File: src/rtl/cacheline_adaptor.sv
// cacheline_adaptor: turns one 256-bit cache line read/write into a 4-beat 64-bit memory burst.
// Optional stalled-burst watchdog: define CACHELINE_ADAPTOR_TIMEOUT_EN.
module cacheline_adaptor #(
  parameter int LINE_WIDTH     = 256,
  parameter int BURST_WIDTH    = 64,
  parameter int TIMEOUT_CYCLES = 1024
) (
  input  logic                   clk,
  input  logic                   rst,
  input  logic [LINE_WIDTH-1:0]  line_i,
  output logic [LINE_WIDTH-1:0]  line_o,
  input  logic [31:0]            address_i,
  input  logic                   read_i,
  input  logic                   write_i,
  output logic                   resp_o,
  output logic                   err_o,
  input  logic [BURST_WIDTH-1:0] burst_i,
  output logic [BURST_WIDTH-1:0] burst_o,
  output logic [31:0]            address_o,
  output logic                   read_o,
  output logic                   write_o,
  input  logic                   resp_i
);
  localparam int BEATS       = LINE_WIDTH / BURST_WIDTH;
  localparam int BEAT_BITS   = (BEATS > 1) ? $clog2(BEATS) : 1;
  localparam int OFFSET_BITS = $clog2(LINE_WIDTH / 8);
  localparam logic [BEAT_BITS-1:0] LAST_BEAT = BEAT_BITS'(BEATS - 1);

  typedef enum logic [1:0] {IDLE, READ, WRITE, DONE} state_t;

  state_t                 state_reg, state_next;
  logic [BEAT_BITS-1:0]   beat_reg, beat_next;
  logic [LINE_WIDTH-1:0]  wline_reg, wline_next;
  logic [LINE_WIDTH-1:0]  rline_reg, rline_next;
  logic [31:0]            addr_reg, addr_next;
  logic                   err_reg, err_next;
  logic                   timeout;
  logic [BURST_WIDTH-1:0] wbeat [BEATS];

  generate
    for (genvar gi = 0; gi < BEATS; gi++) begin : g_wbeat
      assign wbeat[gi] = wline_reg[gi*BURST_WIDTH +: BURST_WIDTH];
    end
  endgenerate

`ifdef CACHELINE_ADAPTOR_TIMEOUT_EN
  localparam int TMO_BITS = $clog2(TIMEOUT_CYCLES + 1);
  logic [TMO_BITS-1:0] tmo_reg, tmo_next;
  logic                busy;

  // Counter is zero on entry to READ/WRITE because it is cleared whenever not busy.
  assign busy    = (state_reg == READ) || (state_reg == WRITE);
  assign timeout = busy && !resp_i && (tmo_reg == TMO_BITS'(TIMEOUT_CYCLES - 1));

  always_comb begin
    tmo_next = '0;
    if (busy && !resp_i) tmo_next = tmo_reg + 1'b1;
  end

  always_ff @(posedge clk or posedge rst) begin
    if (rst) tmo_reg <= '0;
    else     tmo_reg <= tmo_next;
  end
`else
  // No watchdog: the burst waits on memory indefinitely.
  assign timeout = (TIMEOUT_CYCLES < 0);
`endif

  always_ff @(posedge clk or posedge rst) begin
    if (rst) begin
      state_reg <= IDLE;
      beat_reg  <= '0;
      wline_reg <= '0;
      rline_reg <= '0;
      addr_reg  <= '0;
      err_reg   <= 1'b0;
    end else begin
      state_reg <= state_next;
      beat_reg  <= beat_next;
      wline_reg <= wline_next;
      rline_reg <= rline_next;
      addr_reg  <= addr_next;
      err_reg   <= err_next;
    end
  end

  always_comb begin
    state_next = state_reg;
    beat_next  = beat_reg;
    wline_next = wline_reg;
    rline_next = rline_reg;
    addr_next  = addr_reg;
    err_next   = 1'b0;
    case (state_reg)
      IDLE: begin
        // Writeback wins over fill when both are requested.
        if (write_i || read_i) begin
          addr_next  = {address_i[31:OFFSET_BITS], {OFFSET_BITS{1'b0}}};
          beat_next  = '0;
          state_next = write_i ? WRITE : READ;
          if (write_i) wline_next = line_i;
        end
      end
      READ, WRITE: begin
        if (timeout) begin
          beat_next  = '0;
          err_next   = 1'b1;
          state_next = DONE;
        end else if (resp_i) begin
          if (state_reg == READ)
            rline_next[beat_reg*BURST_WIDTH +: BURST_WIDTH] = burst_i;
          if (beat_reg == LAST_BEAT) begin
            beat_next  = '0;
            state_next = DONE;
          end else begin
            beat_next = beat_reg + 1'b1;
          end
        end
      end
      DONE:    state_next = IDLE;
      default: state_next = IDLE;
    endcase
  end

  assign line_o    = rline_reg;
  assign burst_o   = wbeat[beat_reg];
  assign address_o = addr_reg;
  assign read_o    = (state_reg == READ);
  assign write_o   = (state_reg == WRITE);
  assign resp_o    = (state_reg == DONE);
  assign err_o     = err_reg;

endmodule

File: config.mk
export PLATFORM = ihp-sg13g2
export DESIGN_NAME = cacheline_adaptor
export DESIGN_NICKNAME = d
export VERILOG_FILES = /design/src/rtl/cacheline_adaptor.sv
export SDC_FILE = /design/constraint.sdc
export NUM_CORES = 1
export LEC_CHECK = 0
export ABC_AREA = 0
export BUFFER_PORTS_ARGS = -buffer_cell sg13g2_buf_2
export CAP_MARGIN = 20
export CORE_MARGIN = 17
export CORE_UTILIZATION = 50
export CTS_CLUSTER_SIZE = 5
export DETAILED_ROUTE_END_ITERATION = 16
export HOLD_SLACK_MARGIN = 0.08
export PLACE_DENSITY = 0.84
export SYNTH_ARGS = -nofsm -noshare
export SYNTH_HDL_FRONTEND = slang
export SYNTH_SLANG_ARGS = --single-unit
File: constraint.sdc
create_clock -name clk -period 12.5 [get_ports clk]
set_input_delay 0 -clock clk [delete_from_list [all_inputs] [get_ports clk]]
set_output_delay 0 -clock clk [all_outputs]
set_load 0.02 [all_outputs]
== After elaboration in Yosys (flattened, before gate mapping) ==
Index checks and enable logic that the tools add are counted.
Widths: inputs -> output; s select.

* Flip-flop bits (word level): 543
* Bits in latches: 0
* RAM bits: 0
* Bits in read-only memories: 0
* Bits of input ports: 357
* Output and inout bits: 356
* Word-level logic and storage cells: 40
* Memories: 0

* Add/sub/neg operators: 2
* Multiply operators: 0
* Divide/modulo/power cells: 0
* Order comparisons: 1
* Equal/unequal tests: 7
* Shift operators: 2
* Multiplexer cells: 13
* Bitwise gates (word level): 1
* Reduce and logical (&&, ||, !) cells: 9

{| class="wikitable"
|+ Operators by type and width
! kind !! count
|-
| $bwmux 256 || 1
|-
| $shift 64x34->256 const A || 1
|-
| $shiftx 64x34->256 || 1
|-
| $bmux 64 s2 || 1
|-
| $mux 64 || 2
|-
| $neg 8->34 || 1
|-
| $mux 2 || 7
|-
| $reduce_and 3->1 || 4
|-
| $eq 2x2->1 const B || 3
|-
| $ne 2x2->1 const B || 3
|-
| $pmux 2 s3 || 1
|-
| $pmux 2 s2 || 1
|-
| $ge 3x3->1 const B || 1
|-
| $not 2->3 || 1
|-
| $add 2x1->2 const B || 1
|-
| $eq 2x1->1 const B || 1
|-
| $logic_not 2->1 || 1
|-
| $reduce_and 2->1 || 1
|-
| $reduce_bool 2->1 || 1
|-
| $reduce_or 2->1 || 1
|-
| $logic_or 1x1->1 || 1
|}

== Longest topological paths before layout ==
Gate-level depths: netlist of the first run.

* Depth in word-level cells: 4
* Mapped depth: 8
* Gate-level depth less buffers: 5

== Worst setup path before layout of the first run ==
OpenSTA, ideal clock, no wires.

* Kind: register -> register
* From: register state_reg[0]
* To: register wline_reg[100]
* Library setup time: 0.122 ns
* Data arrival time: 0.851 ns
* Data required time: 12.378 ns
* Path slack: 11.527 ns
* Stages on the path, launching flop included: 8
* Path buffers: 4
* Period minus slack after synthesis: 0.973 ns
* Cells stage by stage: dfrbpq_1 -> buf_4 -> nor2_2 -> nand2_1 -> buf_2 -> buf_4 -> buf_4 -> mux2_1

* Word-level cells in the longest chain between the ends: 2

{| class="wikitable"
|+ Ends and longest elaborated chain
! item !! RTL line !! source
|-
| start, declared || 31 || <nowiki>state_t state_reg, state_next;</nowiki>
|-
| start signal, assigned || 78 || <nowiki>state_reg <= state_next;</nowiki>
|-
| $logic_not 2->1 || 94 || <nowiki>case (state_reg)</nowiki>
|-
| $reduce_and 3->1 (no source line) || -- ||
|-
| end signal, assigned || 80 || <nowiki>wline_reg <= wline_next;</nowiki>
|-
| end, declared || 33 || <nowiki>logic [LINE_WIDTH-1:0] wline_reg, wline_next;</nowiki>
|}

Every way passes these cells.
A chain may end at the register's enable or synchronous reset.

==> results of run 1 <==
## critical path: cells and delay by family
family / cells / cell delay [ps]
buffers and inverters: 12 / 2660
## final cells by class
cell class | instances | area [um^2] | share of cell area, %
flip-flops and latches | 543 | 26600 | 45.4
clock buffers | 129 | 5850 | 9.98
tie cells | 6 | 43.5 | 0.0743
repair buffers | 1249 | 13500 | 23.1
multi-input cells | 637 | 12600 | 21.4
clock inverters | 1 | 7.26 | 0.0124
inverters | 5 | 27.2 | 0.0464
## worst max path at each step
stage,startpoint,to,slack (ps),cells past startpoint
3_3_place_gp,rst,line_o[242],10280,11
4_1_cts,beat_reg[0],burst_o[28],10030,6
3_5_place_dp,rst,line_o[111],10230,11
6_report,rst,line_o[111],9980,12
5_1_grt,beat_reg[0],burst_o[37],9850,6
2_1_floorplan,rst,address_o[10],3180,1
## repair_timing
item / 4_1_cts / 5_1_grt
hold endpoints to repair: 544 / 0
setup buffers: 0 / 0
resized for setup: 0 / 0
hold buffers: 353 / 0
## layer usage
| layer | vias up | global-route usage, % | wire length (um) |
|---|---|---|---|
| Metal1 | 7769 | - | - |
| Metal2 | 8998 | 40.9 | 68500 |
| Metal3 | 856 | 18.5 | 42800 |
| Metal4 | 2 | 2.25 | 9440 |
| Metal5 | - | 0 | 50 |
## placed cells by master (no fill, tap or decap), drive strengths merged
cell         netlist  final
a21o               1      1
a21oi              2      2
a221oi             1      1
a22oi              2      2
and2               1      1
buf               85   1025
dfrbpq           543    543
dlygate4sd3        0    353
inv                5      6
mux2             539    539
mux4              64     64
nand2              3      3
nand2b             2      2
nand3              1      1
nand3b             2      2
nor2               6      6
nor2b              3      3
nor3               3      3
o21ai              6      6
or2                1      1
tielo              1      6
## power breakdown
part           total, mW  internal (mW)  switching [mW]
sequential          3.93           3.54           0.393
combinational       2.28           1.18            1.10
clock               2.15           1.49           0.651
total               8.36           6.21            2.15
## stage by stage
step | area (um^2) | hold WS (ps)
CTS | 58600 | 164
detailed placement | 47000 | 192
global route | 58600 | 161
floorplan | 41200 | 108
finish | 58600 | 224
global placement | 47000 | 190
## cell families after synthesis
kind of cell | Yosys count | share of synthesized area, %
multiplexers | 603 | 29.7
flip-flops | 543 | 64.7
buffers and inverters | 90 | 4.73
AND/OR/NAND/NOR | 22 | 0.560
AO/OA/AOI/OAI | 12 | 0.295
other | 1 | 0.0176
## Yosys cell counts, types with 2 or more instances
cell type | number | area share, %
buf_16 | 24 | 2.6
o21ai_1 | 6 | 0.13
inv_1 | 5 | 0.066
nand2b_1 | 2 | 0.044
buf_4 | 31 | 1.1
nand3b_1 | 2 | 0.062
buf_2 | 9 | 0.20
buf_8 | 9 | 0.52
nor2_2 | 2 | 0.053
nor3_2 | 3 | 0.12
a22oi_1 | 2 | 0.053
mux4_1 | 64 | 5.9
nor2_1 | 4 | 0.071
nand2_1 | 2 | 0.035
dfrbpq_1 | 543 | 65
mux2_1 | 539 | 24
nor2b_2 | 2 | 0.062
buf_1 | 12 | 0.21
a21oi_1 | 2 | 0.044
==> qor.csv, run 1 <==
metric,value,unit
synth_cell_types,27,
drive_above_1_share,32.6,%
slew_viol_final,0,
fmax,397,MHz
placedCellCount,2087,
min_period,2520,ps
yosysSeqAreaShare,64.7,%
cap_violations,0,
hp-class,primary input to flip-flop,
timing.rr.end,wline_reg[15],
gp_congestion,0.615,
dpl_worst_slack,10230,ps
crit_path_max_incr_delay,360,ps
crit_top_cell,buf_1,
fp.dieW,321,um
dieHeight,321,um
routedWlPerCell,47.0,um
cts_root_buffer,buf_16,
dr.pass1.iters,5,
reg2reg_depth,9,
hp-start,line_i[146],
rows,75,
finalWorstSetupSlack,9980,ps
syn_avg_cell_area,32.4,um^2
dieArea,103000,um^2
core-area,81100,um^2
htreeDepth,4,
synth_flop_cell,dfrbpq_1,
tritoncts,done,
dpl.hpwl,75100,um
io_pins,713,
drc,0,
rsz0062_at_grt,no,
hold_end,wline_reg[146],
status,finished with violations,
fin_crit_sh,20.2,%
num_tap_cells,0,
cp-end-kind,asynchronous set/reset pin,
worstMarginPinSlew,450,ps
track_usage,14.8,%
power.density,143,nW/um^2
fin_cells,2570,
setup_viol,0,
grt_pass1_vias,18100,
grt-ovfl-total,0,
crit_slowest_cell,dlygate4sd3_1,
vias,17600,
critical_path_class,primary input to asynchronous set/reset pin,
antenna_found_initial,0,
drt_iter0_markers,1375,
worst_setup_path_start_kind,primary input,
via_per_inst,6.86,
wl,121000,um
area_delta_synth_final,42.6,%
tns,0,ps
cp.required,12640,ps
leakagePower,2120,nW
cp_max_fo,8,
slew_headroom,82.0,%
r2r_setup_slack,10280,ps
start_util,50.7,%
violations,fanout limit,
power.total,8.36,mW
hold_depth,3,
yosys_warnings,1,
fillerInstances,2698,
ir_drop,2.87,mV
nets,2925,
drt.antenna.violating_nets,0,
hold_viol_final,0,
cp.arrival,2670,ps
clock-sinks,543,
ys_ff_latch,543,
r2r_start,state_reg[1],
grt_pass1_wl,169000,um
worstPathCellList,dlygate4sd3_1 -> buf_2 -> inv_1 -> buf_1 -> buf_1 -> buf_1 -> buf_1 -> buf_1 -> buf_1 -> buf_1 -> buf_1 -> buf_1,
cts_buffers,126,
final_core_util,72.3,%
antennaDiodeCount,0,
grt_max_degree,17,
clock_latency,340,ps
drv_fanout,1,
synthCells,1271,
clk_path_buf_depth,3,
synthesis.area,41100,um^2
skew,9.79,ps
port_buffers,701,
clk_pin_slew,20,ps
No activity file was read; power rests on OpenSTA's default activity.
==> inputs of run 2 (changes only) <==
--- a/config.mk
+++ b/config.mk
@@ -5,11 +5,11 @@
 export SDC_FILE = /design/constraint.sdc
 export NUM_CORES = 1
 export LEC_CHECK = 0
-export ABC_AREA = 0
+export ABC_AREA = 1
 export BUFFER_PORTS_ARGS = -buffer_cell sg13g2_buf_2
 export CAP_MARGIN = 20
 export CORE_MARGIN = 17
-export CORE_UTILIZATION = 50
+export CORE_UTILIZATION = 48
 export CTS_CLUSTER_SIZE = 5
 export DETAILED_ROUTE_END_ITERATION = 16
 export HOLD_SLACK_MARGIN = 0.08
==> constraint.sdc (replaced) <==
create_clock -name clk -period 2.04 [get_ports clk]
set_input_delay 0 -clock clk [delete_from_list [all_inputs] [get_ports clk]]
set_output_delay 0 -clock clk [all_outputs]
set_load 0.02 [all_outputs]
==> run 2 against run 1 <==
  * The run still ends with fanout limit unresolved
  * Critical path depth fell by 4
  * Sequential power rose to 6.2 times the previous value
  * Total power rose to 6.1 times the previous value
  * Utilization fell by 3.6 points
  * Synthesized cell count rose by 39%
  * Sequential share of layout area fell by 1.4 points
  * Flip-flop and latch count did not move
  * First-iteration DRC count rose by 73%
  * Critical endpoint is now burst_o[14]
  * Highest routed layer unchanged
==> qor.csv, run 2 <==
metric,value,unit,change
num_tap_cells,0,,unchanged
grt_max_degree,17,,unchanged
grt_pass1_wl,198000,um,"was 169,000 um"
clk_pin_slew,20,ps,about the same
slew_headroom,85.5,%,was 82.0%
clock-sinks,543,,unchanged
violations,fanout limit,,unchanged
synthTopCellsByArea,"dfrbpq_1 (62%), mux2_1 (12%), a21oi_2 (5.7%)",,"was dfrbpq_1 (65%), mux2_1 (24%), mux4_1 (5.9%)"
drt.antenna.violating_nets,0,,unchanged
cts_buffers,126,,unchanged
yosysSeqAreaShare,61.9,%,was 64.7%
drv_fanout,1,,unchanged
fp.dieW,333,um,was 321 um
dieHeight,333,um,was 321 um
area_delta_synth_final,40.7,%,was 42.6%
drive_above_1_share,38.6,%,was 32.6%
status,finished with violations,,unchanged
drc,0,,unchanged
synth_flop_cell,dfrbpq_1,,unchanged
cts_root_buffer,buf_16,,unchanged
ys_ff_latch,543,,unchanged
min_period,1930,ps,
fillerInstances,3233,,"was 2,698"
worstMarginPinSlew,364,ps,was 450 ps
htreeDepth,4,,unchanged
grt_pass1_vias,21400,,"was 18,100"
dpl.hpwl,86000,um,"was 75,100 um"
clock_latency,370,ps,was 340 ps
yosys.area.top_type_share,61.9,%,was 64.7%
ir_drop,30.3,mV,was 2.87 mV
power.density,847,nW/um^2,was 143 nW/um^2
start_util,48.8,%,was 50.7%
hp-class,primary input to flip-flop,,unchanged
fmax,519,MHz,
dieArea,111000,um^2,"was 103,000 um^2"
synthesis.area,43000,um^2,"was 41,100 um^2"
track_usage,16.2,%,was 14.8%
tritoncts,done,,unchanged
setup_viol,0,,unchanged
clk_path_buf_depth,3,,unchanged
cp-startpoint,beat_reg[1],,was rst
skew,23.1,ps,was 9.79 ps
yosys.area.top_type,dfrbpq_1,,unchanged
leakagePower,2460,nW,was 2120 nW
worst_setup_path_start_kind,flip-flop,,was primary input
synthCells,1771,,"was 1,271"
fin_area,60500,um^2,"was 58,600 um^2"
cp_max_fo,8,,unchanged
hold_viol_final,0,,unchanged
cp.required,2040,ps,"was 12,640 ps"
finalWorstSetupSlack,114,ps,was 9980 ps
dr.pass1.iters,5,,unchanged
core-area,88000,um^2,"was 81,100 um^2"
cp-end-kind,primary output,,was asynchronous set/reset pin
layout_commonest_cell,buf_2,,unchanged
grt-ovfl-total,0,,unchanged
antennaDiodeCount,0,,unchanged
drt_iter0_markers,2385,,"was 1,375"
post_dp_cell_area,48700,um^2,"was 47,000 um^2"
wl,143000,um,"was 121,000 um"
r2r_start,state_reg[0],,was state_reg[1]
via_per_inst,7.02,,was 6.86
routedWlPerCell,45.5,um,was 47.0 um
synth_cell_types,23,,was 27
syn_avg_cell_area,24.3,um^2,was 32.4 um^2
rows,78,,was 75
hp-start,write_i,,was line_i[146]
slew_viol_final,0,,unchanged
layout_common_cells,"buf_2 (728), dfrbpq_1 (543), dlygate4sd3_1 (360)",,"was buf_2 (701), dfrbpq_1 (543), mux2_1 (539)"
rsz0062_at_grt,no,,unchanged
critical_path_class,flip-flop to primary output,,was primary input to asynchronous set/reset pin
vias,22000,,"was 17,600"
synthTopCellsByCount,"dfrbpq_1 (543), mux2_1 (283), nor2_2 (173), a21oi_2 (168), nand2_1 (148)",,"was dfrbpq_1 (543), mux2_1 (539), mux4_1 (64), buf_4 (31), buf_16 (24)"
cap_violations,0,,unchanged
cp.arrival,1930,ps,was 2670 ps
fin_crit_sh,94.4,%,
io_pins,713,,unchanged
antenna_found_initial,0,,unchanged
dpl_worst_slack,321,ps,"was 10,230 ps"
tns,0,ps,unchanged
port_buffers,701,,unchanged
gp_congestion,0.608,,was 0.615
yosys_warnings,1,,unchanged
synth_most_common_cell,dfrbpq_1,,unchanged
nets,3492,,"was 2,925"
## run 2: changes by cell type after synthesis, moves of 23 or more
cell and change:
inv_1 +67, a22oi_1 +126, o21ai_1 +59, nand2_1 +146
mux2_1 -256, nor2_1 +23, a21oi_1 +26, buf_8 +32
a21oi_2 +168, mux4_1 -64, nor2_2 +171
## run 2: final cells by class
cell class,count,area (um^2),area share (%)
Clock buffer,129,5850,9.68
Sequential cell,543,26600,44.0
Multi-Input combinational cell,1028,13000,21.6
Inverter,75,437,0.723
Clock inverter,1,7.26,0.0120
Tie cell,6,43.5,0.0720
Timing Repair Buffer,1355,14500,23.9
## run 2: cell families after synthesis
kind of cell	count (synthesis)	share of synthesized area (%)
XOR/XNOR	1	0.0338
flip-flops	543	61.9
multiplexers	283	11.9
other	1	0.0169
buffers and inverters	199	7.73
AND/OR/NAND/NOR	355	7.50
AO/OA/AOI/OAI	389	10.9
## run 2: power breakdown
part	internal [mW]	total (mW)	switching, mW
clock	9.15	13.3	4.18
sequential	21.5	24.2	2.67
combinational	6.03	13.7	7.65
## run 2: critical path: stages (launching register included)
cell and delay [ps]:
dfrbpq_1 210, nor2_1 120, buf_2 180, buf_1 220, buf_1 190, buf_1 240
a22oi_1 190, nand2_1 100, buf_2 120
## run 2: repair_timing
item,CTS,global route
setup buffers,0,0
gates resized for setup,0,4
hold endpoints to repair,550,4
setup endpoints to repair,0,16
hold buffers,356,4
## run 2: final timing paths
path / endpoint / slack (ps) / cells after the start
max: burst_o[14] / 110 / 8
min: wline_reg[32] / 180 / 5
max reg2reg: line_o[189] / 390 / 9
min reg2reg: line_o[62] / 290 / 2
max in group asynchronous: line_o[34] / 810 / 6
min in group asynchronous: wline_reg[22] / 450 / 4
## run 2: metrics by stage
stage / util [%] / hold slack, ps / power, mW / cells
floorplan: - / 113 / 31.1 / 1776
CTS: 68.6 / 107 / 49.5 / 3133
finish: 68.7 / 184 / 51.2 / 3137
global route: 68.7 / 80.0 / 52.5 / 3137
global placement: 55.3 / 191 / 35.4 / 2644
detailed placement: 55.3 / 193 / 35.9 / 2647
## run 2: per-layer routing
| metal | wire length [um] | vias to the layer above | track usage (%) |
|---|---|---|---|
| Metal3 | 51800 | 1667 | 20.5 |
| Metal4 | 18700 | 38 | 4.60 |
| Metal2 | 72000 | 11000 | 42.4 |
| Metal1 | - | 9306 | - |
| Metal5 | 173 | - | 0 |
==> inputs of run 3 (changes only) <==
--- a/config.mk
+++ b/config.mk
@@ -14,6 +14,7 @@
 export DETAILED_ROUTE_END_ITERATION = 16
 export HOLD_SLACK_MARGIN = 0.08
 export PLACE_DENSITY = 0.84
+export SETUP_SLACK_MARGIN = 0.15
 export SYNTH_ARGS = -nofsm -noshare
 export SYNTH_HDL_FRONTEND = slang
 export SYNTH_SLANG_ARGS = --single-unit
==> run 3 against run 2 <==
  * The flow still finishes with violations (fanout limit)
  * Die area unchanged
  * Global-route usage hardly changed
  * Combinational power barely moved
  * Critical path type unchanged
  * Critical endpoint is now burst_o[22]
  * Largest cell class unchanged
  * Largest power group unchanged
  * Highest routed layer unchanged
==> qor.csv, run 3 (same netlist as run 2, synthesis figures left out) <==
metric,value,unit,change
status,finished with violations,,unchanged
violations,fanout limit,,unchanged
clk_pin_slew,20,ps,about the same
fmax,541,MHz,was 519 MHz
leakagePower,2460,nW,about the same
fin_area,60500,um^2,about the same
power.total,51.3,mW,was 51.2 mW
antennaDiodeCount,0,,unchanged
fp.dieW,333,um,unchanged
post_dp_cell_area,48700,um^2,unchanged
cap_violations,0,,unchanged
p_clk_share,26.0,%,was 26.1%
dpl.hpwl,86000,um,unchanged
timing.rr.end,line_o[104],,was line_o[189]
routedWlPerCell,46.0,um,was 45.5 um
rsz0062_at_grt,yes,,was no
power.density,848,nW/um^2,was 847 nW/um^2
fin_crit_sh,90.6,%,was 94.4%
switchingPower,14.6,mW,was 14.5 mW
track_usage,16.1,%,was 16.2%
p_comb_share,26.8,%,was 26.7%
postCtsSetupBuffers,0,,unchanged
antenna_found_initial,0,,unchanged
power.internal,36.7,mW,about the same
cts_root_buffer,buf_16,,unchanged
critical_path_class,flip-flop to primary output,,unchanged
drt_iter0_markers,2626,,"was 2,385"
cts_buffers,126,,unchanged
grt_max_degree,17,,unchanged
htreeDepth,4,,unchanged
drive_above_1_share,38.7,%,was 38.6%
cp_max_fo,8,,unchanged
wl_metal2,72300,um,"was 72,000 um"
cp-startpoint,beat_reg[1],,unchanged
drc,0,,unchanged
layout_common_cells,"buf_2 (731), dfrbpq_1 (543), dlygate4sd3_1 (361)",,"was buf_2 (728), dfrbpq_1 (543), dlygate4sd3_1 (360)"
io_pins,713,,unchanged
hp-class,primary input to flip-flop,,unchanged
nets,3493,,"was 3,492"
dieHeight,333,um,unchanged
r2r_setup_slack,400,ps,was 390 ps
layout_commonest_cell,buf_2,,unchanged
tritoncts,done,,unchanged
num_tap_cells,0,,unchanged
slew_headroom,85.7,%,was 85.5%
cp.required,2040,ps,about the same
skew,27.0,ps,was 23.1 ps
hold_viol_final,0,,unchanged
cp.arrival,1850,ps,was 1930 ps
ir_drop,30.2,mV,was 30.3 mV
drt.antenna.violating_nets,0,,unchanged
cp-end-kind,primary output,,unchanged
gp_congestion,0.608,,unchanged
tns,0,ps,unchanged
grt_pass1_vias,21400,,about the same
fillerInstances,3253,,"was 3,233"
clock_latency,370,ps,about the same
wl_metal4,19900,um,"was 18,700 um"
port_buffers,701,,unchanged
worstMarginPinSlew,358,ps,was 364 ps
rows,78,,unchanged
wl_metal3,51800,um,about the same
worst_setup_path_start_kind,flip-flop,,unchanged
min_period,1850,ps,was 1930 ps
p_seq_share,47.2,%,about the same
drv_fanout,1,,unchanged
dieArea,111000,um^2,unchanged
vias,22200,,"was 22,000"
wl,144000,um,"was 143,000 um"
regArea,26600,um^2,unchanged
p_sw_share,28.5,%,was 28.3%
r2r_start,state_reg[0],,unchanged
area_delta_synth_final,40.7,%,about the same
clk_path_buf_depth,3,,unchanged
dr.pass1.iters,5,,unchanged
crit_path_end,burst_o[22],,was burst_o[14]
multi_input_area,13000,um^2,unchanged
grt-ovfl-total,0,,unchanged
reg2reg_depth,9,,unchanged
start_util,48.8,%,unchanged
slew_viol_final,0,,unchanged
clock-sinks,543,,unchanged
setup_viol,0,,unchanged
grt_pass1_wl,198000,um,about the same
core-area,88000,um^2,unchanged
via_per_inst,7.07,,was 7.02
-- run 3: cell type report --
type,count,share of cell area [%]
Sequential cell,543,44.0
Timing Repair Buffer,1356,24.0
Inverter,75,0.723
Tie cell,6,0.0720
Clock inverter,1,0.0120
Multi-Input combinational cell,1028,21.6
Clock buffer,129,9.68
-- run 3: critical path: stages, from the launching register on --
cell and delay, ps:
dfrbpq_1 210, nor2_1 120, buf_2 190, buf_2 180, buf_1 190, buf_2 210
a22oi_1 180, nand2_1 100, buf_2 120
-- run 3: how the worst min path moves through the flow --
| stage | startpoint | cells past startpoint | slack [ps] | end |
|---|---|---|---|---|
| 6_report | write_i | 7 | 190 | state_reg[0] |
| 5_1_grt | line_i[199] | 3 | 80 | wline_reg[199] |
| 4_1_cts | write_i | 5 | 110 | address_o[6] |
| 3_5_place_dp | line_i[84] | 2 | 190 | wline_reg[84] |
| 3_3_place_gp | line_i[149] | 2 | 190 | wline_reg[149] |
| 2_1_floorplan | resp_i | 2 | 110 | beat_reg[0] |
-- run 3: what timing repair did --
item                       in CTS  in global routing
gates resized for setup         2                  5
hold endpoints to repair      550                  5
setup endpoints to repair      15                 16
cloned                          0                  0
hold buffers                  356                  5
-- run 3: stage by stage --
stage / worst slack [ps] / instances / hold WS [ps] / util [%]
floorplan: 642 / 1776 / 113 / -
global placement: 547 / 2644 / 191 / 55.3
detailed placement: 321 / 2647 / 193 / 55.3
CTS: 148 / 3133 / 107 / 68.6
global route: 98.3 / 3138 / 80.7 / 68.7
finish: 192 / 3138 / 189 / 68.7
-- run 3: metal layers --
metal | global-route usage (%) | share of wire (%)
Metal3 | 20.4 | 36
Metal2 | 42.2 | 50
Metal4 | 4.62 | 14
Metal5 | 0 | 0.15
-- run 3: power by group through the flow --
stage | clock (mW) | sequential (mW) | combinational, mW
3_3_place_gp | 0 | 23.5 | 11.9
6_report | 13.4 | 24.2 | 13.8
4_1_cts | 12.9 | 23.7 | 12.9
2_1_floorplan | 0 | 24.4 | 6.65
3_5_place_dp | 0 | 23.7 | 12.2
5_1_grt | 13.7 | 24.4 | 14.5
